<file path="config.mk">
export PLATFORM = ihp-sg13g2
export DESIGN_NAME = fifo_lector
export DESIGN_NICKNAME = d
export VERILOG_FILES = /design/src/rtl/fifo_lector_pkg.sv /design/src/rtl/fifo_skid.sv /design/src/rtl/fifo_lector.sv
export SDC_FILE = /design/constraint.sdc
export NUM_CORES = 1
export LEC_CHECK = 0
export BUFFER_PORTS_ARGS = -buffer_cell sg13g2_buf_2
export CORE_MARGIN = 35
export CORE_UTILIZATION = 50
export CTS_CLUSTER_DIAMETER = 100
export DETAILED_ROUTE_END_ITERATION = 7
export PLACE_DENSITY = 0.86
export SETUP_SLACK_MARGIN = 0.2
export SYNTH_ARGS = -nofsm -noshare
export SYNTH_HDL_FRONTEND = slang
export SYNTH_HIERARCHICAL = 1
export SYNTH_SLANG_ARGS = --single-unit
</file>
<file path="constraint.sdc">
create_clock -name clk -period 1.2 [get_ports clk]
set_clock_uncertainty 0.1 [all_clocks]
set_input_delay 0.18 -clock clk [delete_from_list [all_inputs] [get_ports clk]]
set_output_delay 0.18 -clock clk [all_outputs]
set_load 0.01 [all_outputs]
</file>
<file path="src/rtl/fifo_lector_pkg.sv">
// Shared definitions for the FIFO read-side controller: FSM state
// encodings, skid-buffer geometry, default widths and the pop-room check.
package fifo_lector_pkg;

  // Reader FSM states, 2-bit encoded
  typedef enum logic [1:0] {
    ST_IDLE  = 2'd0,
    ST_RUN   = 2'd1,
    ST_DRAIN = 2'd2,
    ST_ERR   = 2'd3
  } state_t;

  // Skid buffer depth; it must cover the one-cycle FIFO read latency plus
  // the word the consumer may be refusing.
  localparam int SKID_DEPTH = 2;

  // Width of the skid occupancy counter (holds 0..SKID_DEPTH)
  localparam int SKID_CW = $clog2(SKID_DEPTH + 1);

  // Default data and delivered-word counter widths
  localparam int DEFAULT_DW = 8;
  localparam int DEFAULT_CW = 16;

  // True when one more pop still fits: words held in the skid plus the
  // word in flight, minus the word leaving this cycle, must stay below
  // the skid depth. Written as occ < depth + accept so it never
  // underflows.
  function automatic logic pop_room(input logic [SKID_CW-1:0] skid_cnt,
                                    input logic               inflight,
                                    input logic               accept);
    logic [SKID_CW:0] occ;
    logic [SKID_CW:0] limit;
    occ   = {1'b0, skid_cnt} + {{SKID_CW{1'b0}}, inflight};
    limit = (SKID_CW + 1)'(SKID_DEPTH) + {{SKID_CW{1'b0}}, accept};
    return (occ < limit);
  endfunction

endpackage

</file>
<file path="src/rtl/fifo_skid.sv">
// fifo_skid: small register-based FIFO that absorbs the read latency of
// the upstream FIFO. Entry 0 is always the head; a read shifts every entry
// one place toward the head, and a write lands in the first free slot
// after that shift, so a simultaneous write and read keeps order.
module fifo_skid
  import fifo_lector_pkg::*;
#(
  parameter int DW = DEFAULT_DW
) (
  input  logic               clk,
  input  logic               reset,
  input  logic               i_wr,
  input  logic [DW-1:0]      i_wr_data,
  input  logic               i_rd,
  output logic [DW-1:0]      o_head,
  output logic [SKID_CW-1:0] o_count
);

  logic [DW-1:0]      r_mem [SKID_DEPTH];
  logic [DW-1:0]      w_mem_next [SKID_DEPTH];
  logic [SKID_CW-1:0] r_count;
  logic [SKID_CW-1:0] w_wr_idx;

  // Slot the incoming word lands in, after any head pop this cycle
  assign w_wr_idx = r_count - SKID_CW'(i_rd);

  // Per-entry next value: write wins, else shift from the entry behind
  generate
    for (genvar gi = 0; gi < SKID_DEPTH; gi++) begin : g_entry
      if (gi < SKID_DEPTH - 1) begin : g_shift
        assign w_mem_next[gi] = (i_wr && (w_wr_idx == SKID_CW'(gi))) ? i_wr_data :
                                i_rd                                  ? r_mem[gi + 1] :
                                                                        r_mem[gi];
      end else begin : g_tail
        assign w_mem_next[gi] = (i_wr && (w_wr_idx == SKID_CW'(gi))) ? i_wr_data :
                                                                        r_mem[gi];
      end
    end
  endgenerate

  // Storage update; contents clear to zero so the head reads 0 after reset
  always_ff @(posedge clk) begin
    if (reset) begin
      for (int i = 0; i < SKID_DEPTH; i++) begin
        r_mem[i] <= '0;
      end
    end else begin
      for (int i = 0; i < SKID_DEPTH; i++) begin
        r_mem[i] <= w_mem_next[i];
      end
    end
  end

  // Occupancy tracks writes in and reads out
  always_ff @(posedge clk) begin
    if (reset) begin
      r_count <= '0;
    end else begin
      r_count <= r_count + SKID_CW'(i_wr) - SKID_CW'(i_rd);
    end
  end

  assign o_head  = r_mem[0];
  assign o_count = r_count;

endmodule

</file>
<file path="src/rtl/fifo_lector.sv">
// fifo_lector: read-side controller for the synchronous FIFO. Issues pops,
// catches the returning words in a 2-entry skid buffer and hands them to a
// valid/ready consumer at full rate. Unrequested read data or a FIFO error
// lock the reader in ERR until reset.
module fifo_lector
  import fifo_lector_pkg::*;
#(
  parameter int DW = DEFAULT_DW,
  parameter int CW = DEFAULT_CW
) (
  input  logic          clk,
  input  logic          reset,
  input  logic          enable,
  input  logic [DW-1:0] fifo_data_out,
  input  logic          fifo_valid_out,
  input  logic          fifo_empty,
  input  logic          fifo_error,
  output logic          pop,
  output logic [DW-1:0] dn_data,
  output logic          dn_valid,
  input  logic          dn_ready,
  output logic          busy,
  output logic          err,
  output logic [CW-1:0] word_count
);

  state_t             r_state;
  logic               r_inflight;
  logic               r_err;
  logic               r_rst_d;
  logic [CW-1:0]      r_word_count;

  logic [SKID_CW-1:0] w_skid_count;
  logic [DW-1:0]      w_skid_head;
  logic               w_frozen;
  logic               w_skid_empty;
  logic               w_accept;
  logic               w_pop;
  logic               w_stray;
  logic               w_err_event;
  logic               w_skid_wr;

  assign w_frozen     = (r_state == ST_ERR);
  assign w_skid_empty = (w_skid_count == '0);

  // Consumer side: head is offered whenever something is buffered
  assign dn_valid = !w_skid_empty && !w_frozen;
  assign dn_data  = w_skid_head;
  assign w_accept = dn_valid && dn_ready;

  // Pop looks through dn_ready so a word leaving this cycle frees room
  // for a new pop in the same cycle. Gated by reset so nothing is requested
  // while the reader is being cleared.
  assign w_pop = (r_state == ST_RUN) && !reset && !fifo_empty &&
                 pop_room(w_skid_count, r_inflight, w_accept);
  assign pop   = w_pop;

  // Read data nobody asked for. The cycle right after reset is excused:
  // a pop issued before reset may still be answered then.
  assign w_stray     = fifo_valid_out && !r_inflight && !r_rst_d;
  assign w_err_event = !w_frozen && (w_stray || fifo_error);

  // Only requested data enters the skid, and nothing moves once in ERR
  assign w_skid_wr = fifo_valid_out && r_inflight && !w_frozen;

  fifo_skid #(
    .DW (DW)
  ) u_skid (
    .clk       (clk),
    .reset     (reset),
    .i_wr      (w_skid_wr),
    .i_wr_data (fifo_data_out),
    .i_rd      (w_accept),
    .o_head    (w_skid_head),
    .o_count   (w_skid_count)
  );

  // Reader FSM with the sticky error flag; error events override all
  always_ff @(posedge clk) begin
    if (reset) begin
      r_state <= ST_IDLE;
      r_err   <= 1'b0;
    end else if (w_err_event) begin
      r_state <= ST_ERR;
      r_err   <= 1'b1;
    end else begin
      case (r_state)
        ST_IDLE: begin
          if (enable) begin
            r_state <= ST_RUN;
          end
        end
        ST_RUN: begin
          if (!enable) begin
            r_state <= ST_DRAIN;
          end
        end
        ST_DRAIN: begin
          if (enable) begin
            r_state <= ST_RUN;
          end else if (!r_inflight && w_skid_empty) begin
            r_state <= ST_IDLE;
          end
        end
        ST_ERR: begin
          r_state <= ST_ERR;
        end
      endcase
    end
  end

  // Remember whether a pop is awaiting its data next cycle
  always_ff @(posedge clk) begin
    if (reset) begin
      r_inflight <= 1'b0;
    end else begin
      r_inflight <= w_pop;
    end
  end

  // One-cycle echo of reset, used to excuse late read data
  always_ff @(posedge clk) begin
    r_rst_d <= reset;
  end

  // Delivered-word counter, wraps naturally at 2^CW
  always_ff @(posedge clk) begin
    if (reset) begin
      r_word_count <= '0;
    end else if (w_accept) begin
      r_word_count <= r_word_count + 1'b1;
    end
  end

  assign busy       = (r_state != ST_IDLE);
  assign err        = r_err;
  assign word_count = r_word_count;

endmodule

</file>
<file path="ihp-sg13g2_excerpts/config.mk">
# Some lines of ihp-sg13g2/config.mk
# The design's config.mk overrides what is set with ?=.
export DONT_USE_CELLS += \
sg13g2_lgcp_1 \
sg13g2_sighold \
sg13g2_slgcp_1 \
sg13g2_dfrbp_2
export CORE_MARGIN ?= 17.5
export PLACE_DENSITY ?= 0.65
export MIN_ROUTING_LAYER    ?= Metal2
export MAX_ROUTING_LAYER    ?= Metal5
</file>
<file path="ihp-sg13g2_excerpts/tech.lef">
# Some lines of ihp-sg13g2/lef/sg13g2_tech.lef
LAYER Metal1
  TYPE ROUTING ;
  DIRECTION HORIZONTAL ;
  PITCH 0.42 ;
  WIDTH 0.16 ;
END Metal1
LAYER Metal2
  TYPE ROUTING ;
  DIRECTION VERTICAL ;
  PITCH 0.48 ;
  WIDTH 0.20 ;
END Metal2
LAYER Metal3
  TYPE ROUTING ;
  DIRECTION HORIZONTAL ;
  PITCH 0.42 ;
  WIDTH 0.20 ;
END Metal3
LAYER Metal4
  TYPE ROUTING ;
  DIRECTION VERTICAL ;
  PITCH 0.48 ;
  WIDTH 0.20 ;
END Metal4
LAYER Metal5
  TYPE ROUTING ;
  DIRECTION HORIZONTAL ;
  PITCH 0.42 ;
  WIDTH 0.20 ;
END Metal5
# Some lines of ihp-sg13g2/lef/sg13g2_stdcell.lef
SITE CoreSite
  CLASS CORE ;
  SIZE 0.48 BY 3.78 ;
END CoreSite
</file>
<file path="ihp-sg13g2_excerpts/setRC.tcl">
# Some lines of ihp-sg13g2/setRC.tcl
# Resistance in kohm and capacitance in pF, per um of wire. Final timing uses extracted values instead.
set_layer_rc -layer Metal2 -resistance 2.53519E-03 -capacitance 1.69121E-04
set_layer_rc -layer Metal3 -resistance 1.54329E-03 -capacitance 1.82832E-04
set_layer_rc -layer Metal4 -resistance 6.31424E-04 -capacitance 1.66454E-04
set_layer_rc -layer Metal5 -resistance 6.84051E-04 -capacitance 8.57431E-05
set_wire_rc -signal -resistance 2.07259E-03 -capacitance 1.73072E-04
set_wire_rc -clock -resistance 2.48603E-03 -capacitance 1.44812E-04
</file>
<file path="ihp-sg13g2_excerpts/cells.lib">
/* An excerpt, not the whole library; the values are those that the flow read. Cells: for some kinds
   of gate, the type with the most total area after synthesis of run 1. It also covers part of the
   worst setup path after layout of run 1. Delay tables are given for some arcs of that path. Where
   several tables fit an arc's edges, the slowest sets its delay; tables that set no delay on this
   path are left out. Everything else is left out. */
/* ihp-sg13g2/lib/sg13g2_stdcell_typ_1p20V_25C.lib */
library (sg13g2_stdcell_typ_1p20V_25C) {
  delay_model : table_lookup;
  capacitive_load_unit (1,pf);
  leakage_power_unit : "1pW";
  time_unit : "1ns";
  voltage_unit : "1V";
  nom_temperature : 25;
  nom_voltage : 1.2;
  operating_conditions (sg13g2_stdcell_typ_1p20V_25C) {
    process : 1;
    temperature : 25;
    voltage : 1.2;
  }
  lu_table_template (TIMING_DELAY_7x7ds1) {
    variable_1 : input_net_transition;
    variable_2 : total_output_net_capacitance;
  }
  cell (sg13g2_a21oi_1) {
    area : 9.072;
    cell_leakage_power : 114.477;
    pin (Y) {
      direction : "output";
      function : "!((A1*A2)+B1)";
    }
    pin (A1) {
      direction : "input";
      capacitance : 0.00301392;
      rise_capacitance : 0.00298592;
      fall_capacitance : 0.00304192;
    }
    pin (A2) {
      direction : "input";
      capacitance : 0.00304949;
      rise_capacitance : 0.00309582;
      fall_capacitance : 0.00300316;
    }
    pin (B1) {
      direction : "input";
      capacitance : 0.00287829;
      rise_capacitance : 0.0029488;
      fall_capacitance : 0.00280779;
    }
  }
  cell (sg13g2_a22oi_1) {
    area : 10.8486;
    pin (Y) {
      direction : "output";
      function : "!((A1*A2)+(B1*B2))";
      timing () {
        related_pin : "B2";
        timing_sense : negative_unate;
        timing_type : combinational;
        when : "(A1 * !A2)";
        cell_fall (TIMING_DELAY_7x7ds1) {
          index_1 ("0.0186, 0.0966, 0.174, 0.3294, 0.6408, 1.263, 2.5074");
          index_2 ("0.001, 0.0234, 0.039, 0.0648, 0.108, 0.18, 0.3");
          values ( \
            "0.0346027, 0.128508, 0.192537, 0.297978, 0.474808, 0.768829, 1.25867", \
            "0.0598503, 0.170419, 0.23514, 0.340913, 0.517417, 0.811947, 1.30177", \
            "0.0741788, 0.206527, 0.275347, 0.382694, 0.559502, 0.853616, 1.34394", \
            "0.0935818, 0.263053, 0.343488, 0.461037, 0.642365, 0.936887, 1.42612", \
            "0.1207, 0.346919, 0.449692, 0.590871, 0.795374, 1.10384, 1.59528", \
            "0.156251, 0.466003, 0.601299, 0.786018, 1.0386, 1.39681, 1.92503", \
            "0.202641, 0.623543, 0.812434, 1.06019, 1.39482, 1.84742, 2.47895" \
          );
        }
      }
    }
    pin (A1) {
      direction : "input";
      capacitance : 0.00310361;
      rise_capacitance : 0.00308057;
      fall_capacitance : 0.00312665;
    }
    pin (A2) {
      direction : "input";
      capacitance : 0.00309569;
      rise_capacitance : 0.00314706;
      fall_capacitance : 0.00304433;
    }
    pin (B1) {
      direction : "input";
      capacitance : 0.00303787;
      rise_capacitance : 0.00317505;
      fall_capacitance : 0.0029007;
    }
    pin (B2) {
      direction : "input";
      capacitance : 0.00301539;
      rise_capacitance : 0.00307879;
      fall_capacitance : 0.002952;
    }
  }
  cell (sg13g2_and3_2) {
    area : 12.7008;
    pin (X) {
      direction : "output";
      function : "(A*B*C)";
      timing () {
        related_pin : "A";
        timing_sense : positive_unate;
        timing_type : combinational;
        cell_rise (TIMING_DELAY_7x7ds1) {
          index_1 ("0.0186, 0.0966, 0.174, 0.3294, 0.6408, 1.263, 2.5074");
          index_2 ("0.001, 0.0468, 0.078, 0.1296, 0.216, 0.36, 0.6");
          values ( \
            "0.112059, 0.200639, 0.246412, 0.319318, 0.439846, 0.640213, 0.973337", \
            "0.146686, 0.235933, 0.281374, 0.354278, 0.474819, 0.675016, 1.0095", \
            "0.174149, 0.264959, 0.310535, 0.383487, 0.504246, 0.704452, 1.03868", \
            "0.216116, 0.310675, 0.356598, 0.429136, 0.549971, 0.750196, 1.08408", \
            "0.27672, 0.378962, 0.424422, 0.496783, 0.616523, 0.815565, 1.14877", \
            "0.358512, 0.476624, 0.524906, 0.5966, 0.716729, 0.914804, 1.24701", \
            "0.473982, 0.614811, 0.668613, 0.74054, 0.859876, 1.05875, 1.39216" \
          );
        }
      }
    }
    pin (A) {
      direction : "input";
      capacitance : 0.00255446;
      rise_capacitance : 0.00255073;
      fall_capacitance : 0.00255819;
    }
    pin (B) {
      direction : "input";
      capacitance : 0.00252396;
      rise_capacitance : 0.00257083;
      fall_capacitance : 0.00247709;
    }
    pin (C) {
      direction : "input";
      capacitance : 0.00252784;
      rise_capacitance : 0.00258596;
      fall_capacitance : 0.00246972;
    }
  }
  cell (sg13g2_dfrbpq_1) {
    area : 48.9888;
    cell_leakage_power : 510.516;
    pin (Q) {
      direction : "output";
      function : "IQ";
    }
    pin (CLK) {
      direction : "input";
      capacitance : 0.00276968;
      rise_capacitance : 0.00296935;
      fall_capacitance : 0.00253673;
    }
    pin (D) {
      direction : "input";
      capacitance : 0.00141962;
      rise_capacitance : 0.00140953;
      fall_capacitance : 0.00142972;
    }
    pin (RESET_B) {
      direction : "input";
      capacitance : 0.00508666;
      rise_capacitance : 0.00509659;
      fall_capacitance : 0.00507838;
    }
    ff (IQ,IQN) {
      clear : "RESET_B'";
      clocked_on : "CLK";
      next_state : "D";
    }
  }
  cell (sg13g2_mux2_1) {
    area : 18.144;
    cell_leakage_power : 246.339;
    pin (X) {
      direction : "output";
      function : "(!S*A0)+(S*A1)";
    }
    pin (A0) {
      direction : "input";
      capacitance : 0.00278055;
      rise_capacitance : 0.00282301;
      fall_capacitance : 0.00273808;
    }
    pin (A1) {
      direction : "input";
      capacitance : 0.00288461;
      rise_capacitance : 0.0029269;
      fall_capacitance : 0.00284232;
    }
    pin (S) {
      direction : "input";
      capacitance : 0.00505031;
      rise_capacitance : 0.00509659;
      fall_capacitance : 0.00500403;
    }
  }
  cell (sg13g2_nor2b_1) {
    area : 9.072;
    cell_leakage_power : 130.258;
    pin (Y) {
      direction : "output";
      function : "!(A+!B_N)";
    }
    pin (A) {
      direction : "input";
      capacitance : 0.00292348;
      rise_capacitance : 0.00299738;
      fall_capacitance : 0.00284958;
    }
    pin (B_N) {
      direction : "input";
      capacitance : 0.00226593;
      rise_capacitance : 0.00229613;
      fall_capacitance : 0.00223574;
    }
  }
}
</file>
* Cells and area after synthesis of run 1, for the excerpt's cell types
** Instances and area
- dfrbpq_1 :: count 39, area of all instances 1910.6 µm²
- mux2_1 :: count 21, area of all instances 381.0 µm²
- nor2b_1 :: count 26, area of all instances 235.9 µm²
- a21oi_1 :: count 19, area of all instances 172.4 µm²
- a22oi_1 :: count 3, area of all instances 32.5 µm²
- types not in the excerpt (26) :: count 119, area of all instances 1128.6 µm²
- all cells :: count 227, area of all instances 3860.9 µm²

* Slew, load and delay along the final worst setup path of run 1
With extracted wires. A load is pins plus wire; the timer also models wire resistance, so a delay can differ from the table's value at that load.
** Launch
- Path kind :: register to register
- Clock arrival at the launching flip-flop :: 0.2247 ns
** Arcs
- dfrbpq_2 :: timing arc CLK to Q, transitions rise to rise, wire delay to the input 0.0000 ns, input transition 0.0407 ns, output load 0.0189 pF, arc delay 0.2059 ns, arrival at the output 0.4306 ns
- buf_1 :: timing arc A to X, transitions rise to rise, wire delay to the input 0.0003 ns, input transition 0.0508 ns, output load 0.0068 pF, arc delay 0.0806 ns, arrival at the output 0.5115 ns
- or2_1 :: timing arc A to X, transitions rise to rise, wire delay to the input 0.0000 ns, input transition 0.0376 ns, output load 0.0136 pF, arc delay 0.1026 ns, arrival at the output 0.6142 ns
- and3_2 :: timing arc A to X, transitions rise to rise, wire delay to the input 0.0001 ns, input transition 0.0638 ns, output load 0.0361 pF, arc delay 0.2001 ns, arrival at the output 0.8144 ns
- nor2b_2 :: timing arc B_N to Y, transitions rise to rise, wire delay to the input 0.0004 ns, input transition 0.0979 ns, output load 0.0100 pF, arc delay 0.1437 ns, arrival at the output 0.9585 ns
- a22oi_1 :: timing arc B2 to Y, transitions rise to fall, wire delay to the input 0.0002 ns, input transition 0.0587 ns, output load 0.0120 pF, arc delay 0.0978 ns, arrival at the output 1.0565 ns
- buf_8 :: timing arc A to X, transitions fall to fall, wire delay to the input 0.0002 ns, input transition 0.0968 ns, output load 0.0575 pF, arc delay 0.1198 ns, arrival at the output 1.1764 ns
- mux2_1 :: timing arc S to X, transitions fall to rise, wire delay to the input 0.0019 ns, input transition 0.0381 ns, output load 0.0072 pF, arc delay 0.1430 ns, arrival at the output 1.3213 ns
** At the end point
- Arrival :: 1.3214 ns
- Required time :: 1.2117 ns
- Slack :: -0.1098 ns

==> results of run 1 <==
power by group through the flow:
stage | combinational (uW) | sequential [uW] | clock [uW]
finish | 316 | 1800 | 635
global route | 337 | 1800 | 684
CTS | 271 | 1800 | 632
detailed placement | 212 | 1820 | 0
global placement | 207 | 1820 | 0
floorplan | 133 | 1830 | 0
timing repair:
item                                   in CTS  in global routing
hold buffers                                1                  0
cloned                                      0                  0
setup endpoints to repair                  33                 39
pin swaps                                  20                 14
setup buffers                              10                 13
resized for setup                          34                 17
endpoints found under the hold margin       1                  0
routing by layer:
layer / vias to the layer above / wire length, um / GRT usage, %
Metal5: - / 0 / 0
Metal4: 0 / 413 / 0.127
Metal3: 67 / 3460 / 6.62
Metal2: 905 / 5330 / 12.5
Metal1: 1017 / - / -
area by class of cell:
cell class	instances	area [um^2]	share of cell area (%)
clock buffer	13	160	3.01
sequential	39	1930	36.4
multi-input combinational	159	1830	34.4
timing repair buffer	99	1050	19.9
inverter	8	43.5	0.822
clock inverter	1	5.44	0.103
tie	39	283	5.34
final timing paths:
kind	endpoint	slack, ps
worst min register to register	word_count[2]	230
worst max-delay path	u_skid/r_mem[0][10]	-110
worst min-delay path	r_state[0]	70
worst max register to register	u_skid/r_mem[0][10]	-110
layout by cell type, fill, tap and decap left out, types with 10 or more instances in the layout:
master	instances
nor2_1	15
o21ai_1	10
buf_1	35
a21oi_1	10
buf_2	53
dfrbpq_1	28
mux2_1	21
nor2b_1	23
nand2b_1	11
tiehi	39
dfrbpq_2	11
buf_8	14
flip-flops by register name (all words and copies together) (netlist names):
name            cells
err                 1
r_inflight          1
r_rst_d             1
r_state             2
u_skid/o_count      2
u_skid/r_mem       16
word_count         16
logic make-up after synthesis:
family	synth area share [%]
and+or+nand+nor	24.2
muxes	9.87
xor gates and xnor gates	2.26
buffers and inverters	6.20
AOI/OAI and AO/OA	7.66
other	0.376
DFF	49.5
metrics by stage:
| stage | cells | worst slack, ps |
|---|---|---|
| after global placement | 320 | -2.92 |
| final | 358 | -110 |
| after detailed placement | 320 | -22.7 |
| after floorplan | 264 | 33.8 |
| after CTS | 345 | -97.1 |
| after global routing | 358 | -167 |
worst max-delay path: cells and delay by family (launching register included):
family                 cells  cell delay (ps)
AO/OA/AOI/OAI              1              100
buffers and inverters      2              200
flip-flops                 1              210
multiplexers               1              140
AND/OR/NAND/NOR            3              440
==> results.cfg, run 1 <==
[power_and_ir_drop]
power.density_mw_per_mm2 = 520
peakVddDrop_mv = 5.43
p_clk_share_pct = 23.0
intPower_uw = 2270
total_power_uw = 2750
power_frac_comb_pct = 11.5
p_leak_uw = 0.165
seqPwrFrac_pct = 65.5
swShare_pct = 17.6
power.switching_uw = 486

[critical_path]
crit_type = reg2reg
cp-end-kind = flop
reg2regPathDepth = 7
crit_slowest_cell = dfrbpq_2
arrival_ps = 1320
crit-reg2reg-launch = u_skid/o_count[0]
slowest_delay_ps = 210
cp_max_fo = 8
critPathLaunch = u_skid/o_count[0]
worstPathCellList = buf_1 -> or2_1 -> and3_2 -> nor2b_2 -> a22oi_1 -> buf_8 -> mux2_1
cp.required_ps = 1210
crit_path_start_kind = flop

[synth]
yosysTopAreaCellShare_pct = 49.5
ys_top_cells_by_count = dfrbpq_1 (39), nor2b_1 (26), mux2_1 (21), a21oi_1 (19), nor2_1 (16)
netlist_area_mm2 = 0.00386
avgSynthCellArea_um2 = 17.0
synth.distinct_cells = 31
synthMostInstantiatedCell = dfrbpq_1
yosysSeqAreaShare_pct = 49.5
synthFlopType = dfrbpq_1
synthCells = 227
synth_warnings = 4
synth_area_leaders = dfrbpq_1 (49%), mux2_1 (9.9%), nor2b_1 (6.1%)
synth-seq-cells = 39
synth_top_cell_by_area = dfrbpq_1

[placement]
dp_hpwl_mm = 5.86
gp_congestion = 0.503
port-buffer-count = 42
placed_cell_area_mm2 = 0.00466

[timing]
drv_fanout = 0
timing.fmax_mhz = 764
hold_viol = 0
fin_ws_ps = -110
finalCritPeriodShare_pct = 109
period_needed_ps = 1310
setup_tns_ps = -2070
drv_slew = 0
slew_headroom_pct = 92.7
setup_viol = 27
whs_ps = 70.8
tightest_slew_ps = 182
rsz0062_at_grt = yes

[status]
status = finished with violations
violations = negative setup slack

[worst_hold_path]
min-delay-start = fifo_error
hp-class = in2reg
min_path_cells = 3

[global_route]
grt_pass1_wl_mm = 12.9
overflow = 0
grt_antenna_before_repair = 0
groute.usage.overall_pct = 4.65
grt_start_max_net_pins = 9
grt_pass1_vias = 1953

[cts]
cts_max_level = 3
cts.sinks = 39
path_clk_slew_ps = 50
cts_tree = done
cts_buffers = 9
root_buffer = buf_4
clock_path_buffers = 2
clkLatencyLatePin_ps = 240

[floorplanning]
die_w_um = 158
pin_count = 43
die-area_mm2 = 0.0249
floorplan.initialDensity_pct = 53.1
core_mm2 = 0.00726
num_rows = 22
tap_cells = 0
die_h_um = 158

[detailed_routing]
dr_total_vias = 1989
detail_route.vias_per_cell = 5.56
dr.pass1.iters = 4
first_iter_violations = 154
routed_wl_mm = 9.20
ant_nets = 0
wl_per_cell_um = 25.7
drc_errors = 0

[cells_and_area]
drive_above_1_share_pct = 33.0
utilization_pct = 73.0
fillCellCount = 308
diodes = 0
area_growth_pct = 37.3
final_cell_area_mm2 = 0.00530
final_nets = 370

[flow_run]
drv_cap = 0
No activity file was read; power rests on OpenSTA's default activity.
==> run 2: changes to the inputs <==
--- a/config.mk
+++ b/config.mk
@@ -5,6 +5,7 @@
 export SDC_FILE = /design/constraint.sdc
 export NUM_CORES = 1
 export LEC_CHECK = 0
+export ABC_AREA = 1
 export BUFFER_PORTS_ARGS = -buffer_cell sg13g2_buf_2
 export CORE_MARGIN = 35
 export CORE_UTILIZATION = 50
==> run 2 against run 1 <==
Sequential share of layout area down 2.8 points. Synthesized cell count increased by 16%. Utilization grew 6.6 points. Largest cell class unchanged. First-iteration DRC count up 150%. Combinational power increased by 38%. The flow still finishes with violations (negative setup slack). Cell count grew 23%. Flip-flop and latch count is the same. Critical path depth grew 3. Non-clock buffer count is 41 higher. Register-to-register slack lost 140 ps. Clock power hardly changed.
==> results.cfg, run 2 <==
[critical_path]
cp.required_ps = 1210
path_buf_inv = 3
arrival_ps = 1460
crit_slowest_cell = dfrbpq_2
slowest_delay_ps = 200
cp_max_fo = 2
crit_type = reg2reg
cp_top_family = simple AND/OR/NAND/NOR gates
crit_path_start_kind = flop
worstPathCellList = nand2_2 -> nor3_2 -> nand4_1 -> nor3_1 -> nand4_1 -> buf_2 -> buf_1 -> nor4_2 -> buf_2 -> nor3_2
cp-end-kind = flop

[synth]
synthCells = 264
netlist_area_mm2 = 0.00377
synthMostInstantiatedCell = nand2_1
yosysTopAreaCellShare_pct = 50.7
synth_top_cell_by_area = dfrbpq_1
ys_top_cells_by_count = nand2_1 (50), dfrbpq_1 (39), inv_1 (31), nor2_1 (24)
avgSynthCellArea_um2 = 14.3
yosysSeqAreaShare_pct = 50.7
synth.distinct_cells = 27
synth_warnings = 4
synth_area_leaders = dfrbpq_1 (51%), nand2_1 (9.6%), nand3_1 (4.8%)
synth-seq-cells = 39
synthFlopType = dfrbpq_1

[floorplanning]
die_h_um = 157
num_rows = 22
core_mm2 = 0.00719
floorplan.initialDensity_pct = 52.5
tap_cells = 0
pin_count = 43
die_w_um = 157
die-area_mm2 = 0.0246

[cells_and_area]
final_common_cell = buf_1
diodes = 0
utilization_pct = 79.6
fillCellCount = 265
area_growth_pct = 51.6
final_nets = 453
drive_above_1_share_pct = 39.0
final_cell_mix = buf_1 (68), buf_2 (63), tiehi (39)

[detailed_routing]
ant_nets = 0
first_iter_violations = 380
wl_metal3_mm = 3.94
wl_per_cell_um = 26.6
detail_route.vias_per_cell = 5.75
wirelength_metal2_mm = 6.05
drc_errors = 0
routed_wl_mm = 11.7
metal4WireLength_mm = 1.68
dr.pass1.iters = 4
dr_total_vias = 2537

[global_route]
grt_use_metal4_pct = 0.0730
grt_antenna_before_repair = 0
grt_pass1_vias = 2179
grt_start_max_net_pins = 9
grt_util_metal3_pct = 6.46
overflow = 0
grt_pass1_wl_mm = 15.0
top_usage_layer = Metal2
use_metal2_pct = 16.6
groute.usage.overall_pct = 5.49

[cts]
holdBufCountCts = 0
root_buffer = buf_4
clkLatencyLatePin_ps = 230
path_clk_slew_ps = 50
cts_buffers = 9
cts_tree = done
clock_path_buffers = 2
cts.sinks = 39
cts_max_level = 3

[timing]
slew_headroom_pct = 91.6
tightest_slew_ps = 210
hold_viol = 0
drv_fanout = 0
timing.fmax_mhz = 690
period_needed_ps = 1450
drv_slew = 0
finalCritPeriodShare_pct = 121
rsz0062_at_grt = yes
setup_viol = 35
fin_ws_ps = -250

[placement]
gp_congestion = 0.493
place_ws_ps = -233
dp_hpwl_mm = 6.49
port-buffer-count = 42

[worst_hold_path]
hp-class = in2reg

[power_and_ir_drop]
p_leak_uw = 0.140
total_power_uw = 2880
peakVddDrop_mv = 5.78
power.density_mw_per_mm2 = 504

[status]
violations = negative setup slack
status = finished with violations

[flow_run]
drv_cap = 0
run 2: what timing repair did:
item,4_1_cts,5_1_grt
gates resized for setup,32,58
setup buffers,39,16
cloned,0,0
pin swaps,10,11
setup endpoints to repair,35,38
run 2: final timing paths:
check / startpoint / endpoint / slack (ps) / cells after the start
setup / recovery: word_count[1] / word_count[13] / -250 / 10
hold / removal: fifo_error / r_state[0] / 80 / 3
hold reg to reg: err / err / 210 / 2
setup reg to reg: word_count[1] / word_count[13] / -250 / 10
run 2: cells by family after synthesis:
family                 after synthesis  share of synthesized area [%]
flip-flops                          39                           50.7
other                                2                          0.385
XOR/XNOR                             1                          0.385
buffers and inverters               48                           8.42
AND/OR/NAND/NOR                    155                           35.3
AO/OA/AOI/OAI                       19                           4.81
run 2: worst register-to-register path, stage delays in order, from the launching register on:
cell and delay, ps:
dfrbpq_2 200, nand2_2 70, nor3_2 100, nand4_1 120
nor3_1 110, nand4_1 110, buf_2 110, buf_1 80
nor4_2 180, buf_2 120, nor3_2 40
run 2: per-layer routing:
| layer | vias to the layer above | share of wire [%] |
|---|---|---|
| Metal3 | 191 | 34 |
| Metal1 | 1177 | - |
| Metal4 | 5 | 14 |
| Metal2 | 1164 | 52 |
| Metal5 | - | 0.50 |
run 2: through the flow:
stage	instance area, um^2	TNS (ps)	hold WS (ps)	cells
floorplan	4050	-1120	112	301
global placement	4700	-816	184	372
detailed placement	4700	-1850	192	372
CTS	5310	-1760	67.5	425
global route	5720	-8150	58.8	441
finish	5720	-5740	75.9	441
run 2: power breakdown:
part	total, uW	switching [uW]	internal (uW)
registers	1810	14.8	1800
clock network	632	316	315
logic	436	237	199
total	2880	568	2310
run 2: layout make-up:
type                    instances  area [um^2]  area share [%]
clock inverters                 1         5.44          0.0952
multi-input cells             175         1810            31.6
inverters                      34          205            3.59
clock buffers                  13          160            2.79
tie cells                      39          283            4.95
flip-flops and latches         39         1920            33.6
repair buffers                140         1330            23.3
==> run 3: changes to the inputs <==
--- a/config.mk
+++ b/config.mk
@@ -6,7 +6,7 @@
 export NUM_CORES = 1
 export LEC_CHECK = 0
 export ABC_AREA = 1
-export BUFFER_PORTS_ARGS = -buffer_cell sg13g2_buf_2
+export BUFFER_PORTS_ARGS = -buffer_cell sg13g2_buf_4
 export CORE_MARGIN = 35
 export CORE_UTILIZATION = 50
 export CTS_CLUSTER_DIAMETER = 100
==> run 3 against run 2 <==
The run still ends with negative setup slack unresolved. Largest cell class unchanged. Non-clock buffer count is 6 higher. Design area grew 5.7%. Register-to-register slack lost 150 ps. Routed wire length is 12% higher.
==> results.cfg, run 3 (synthesis gave the netlist of run 2 again) <==
[global_route]
groute.usage.overall_pct = 5.64
grt_pass1_wl_mm = 15.3
overflow = 0
grt_antenna_before_repair = 0
grt_pass1_vias = 2221
grt_start_max_net_pins = 9

[floorplanning]
pin_count = 43
floorplan.initialDensity_pct = 52.5
die-area_mm2 = 0.0246
die_h_um = 157
die_w_um = 157
tap_cells = 0
core_mm2 = 0.00719
num_rows = 22

[critical_path]
cp-end-kind = flop
cp_max_fo = 3
slowest_delay_ps = 250
crit_type = reg2reg
arrival_ps = 1600
crit_slowest_cell = nand4_1
cp.required_ps = 1210
crit_path_start_kind = flop
worstPathCellList = nand2_2 -> nor3_2 -> nand4_1 -> nor3_1 -> nand4_1 -> buf_1 -> nor4_2 -> nor2_1 -> nor2_1

[cts]
cts_max_level = 3
cts_tree = done
cts.sinks = 39
clock_path_buffers = 2
path_clk_slew_ps = 50
root_buffer = buf_4
clkLatencyLatePin_ps = 240
cts_buffers = 9

[cells_and_area]
fillCellCount = 235
drive_above_1_share_pct = 38.8
final_cell_mix = buf_1 (84), buf_4 (50), tiehi (39)
area_growth_pct = 60.3
final_common_cell = buf_1
instances_no_fill = 449
diodes = 0
final_nets = 459
utilization_pct = 84.1

[detailed_routing]
detail_route.vias_per_cell = 6.04
metal4WireLength_mm = 2.10
drc_errors = 0
wirelength_metal2_mm = 6.36
wl_metal3_mm = 4.58
first_iter_violations = 334
dr_total_vias = 2713
ant_nets = 0
dr.pass1.iters = 5
wl_per_cell_um = 29.2
routed_wl_mm = 13.1

[power_and_ir_drop]
seqPwrFrac_pct = 61.1
peakVddDrop_mv = 5.38
swShare_pct = 20.9
power.switching_uw = 621
p_clk_share_pct = 23.2
power_frac_comb_pct = 15.6
intPower_uw = 2350
p_leak_uw = 0.129
power.density_mw_per_mm2 = 491

[flow_run]
drv_cap = 0

[timing]
tightest_slew_ps = 238
rsz0062_at_grt = yes
hold_viol = 0
slew_headroom_pct = 90.5
setup_tns_ps = -8670
fin_ws_ps = -398
finalCritPeriodShare_pct = 133
period_needed_ps = 1600
drv_slew = 0
drv_fanout = 0
timing.fmax_mhz = 626
setup_viol = 36

[placement]
gp_congestion = 0.492
dp.cells = 373
dp_hpwl_mm = 6.22
port-buffer-count = 42
place_ws_ps = -200

[worst_hold_path]
hp-class = in2reg

[status]
status = finished with violations
violations = negative setup slack
run 3: cell types whose count changed in the layout (fill, tap and decap cells not counted), sizes merged:
cell,change
buf,+7
dlygate4sd3,+1
run 3: worst max-delay path: cells and delay by family, from the launching register on:
kind                   cells  cell delay, ps
AND/OR/NAND/NOR            8            1050
flip-flops                 1             210
buffers and inverters      1             130
run 3: final timing paths:
check	cells after the start	end	from	slack, ps
min reg2reg	2	u_skid/r_mem[0][1]	u_skid/r_mem[0][1]	220
max reg2reg	9	word_count[14]	word_count[1]	-400
max	9	word_count[14]	word_count[1]	-400
min	3	r_state[0]	enable	80
run 3: final cells by class:
type,instances,area [um^2],share of cell area (%)
tie cells,39,283,4.68
multi-input cells,175,1860,30.8
clock inverters,1,5.44,0.0901
repair buffers,146,1590,26.4
inverters,34,203,3.36
clock buffers,15,174,2.88
flip-flops and latches,39,1920,31.8
run 3: power groups by stage:
stage	clock, uW	combinational (uW)	sequential (uW)
global route	740	489	1810
finish	690	464	1810
detailed placement	0	293	1830
floorplan	0	155	1840
global placement	0	288	1830
CTS	654	362	1810
run 3: metrics by stage:
step                      power (uW)  area [um^2]  hold WS, ps
after floorplan                 1990         4050          112
after global placement          2120         4910          190
after detailed placement        2130         4910          201
after CTS                       2830         5660         65.3
after global routing            3040         6040         81.3
final                           2970         6040         77.5
run 3: what timing repair did:
| action | CTS | global route |
|---|---|---|
| setup buffers | 41 | 18 |
| endpoints found under the setup margin | 36 | 38 |
| hold buffers | 1 | 0 |
| gates resized for setup | 48 | 52 |
| hold endpoints to repair | 1 | 0 |
| pin swaps | 19 | 19 |
run 3: routing by layer:
metal	share of wire [%]	vias to the layer above	global-route usage [%]
Metal1	-	1190	-
Metal2	48	1227	16.2
Metal3	35	282	6.76
Metal4	16	14	0.675
Metal5	0.65	-	0.0145
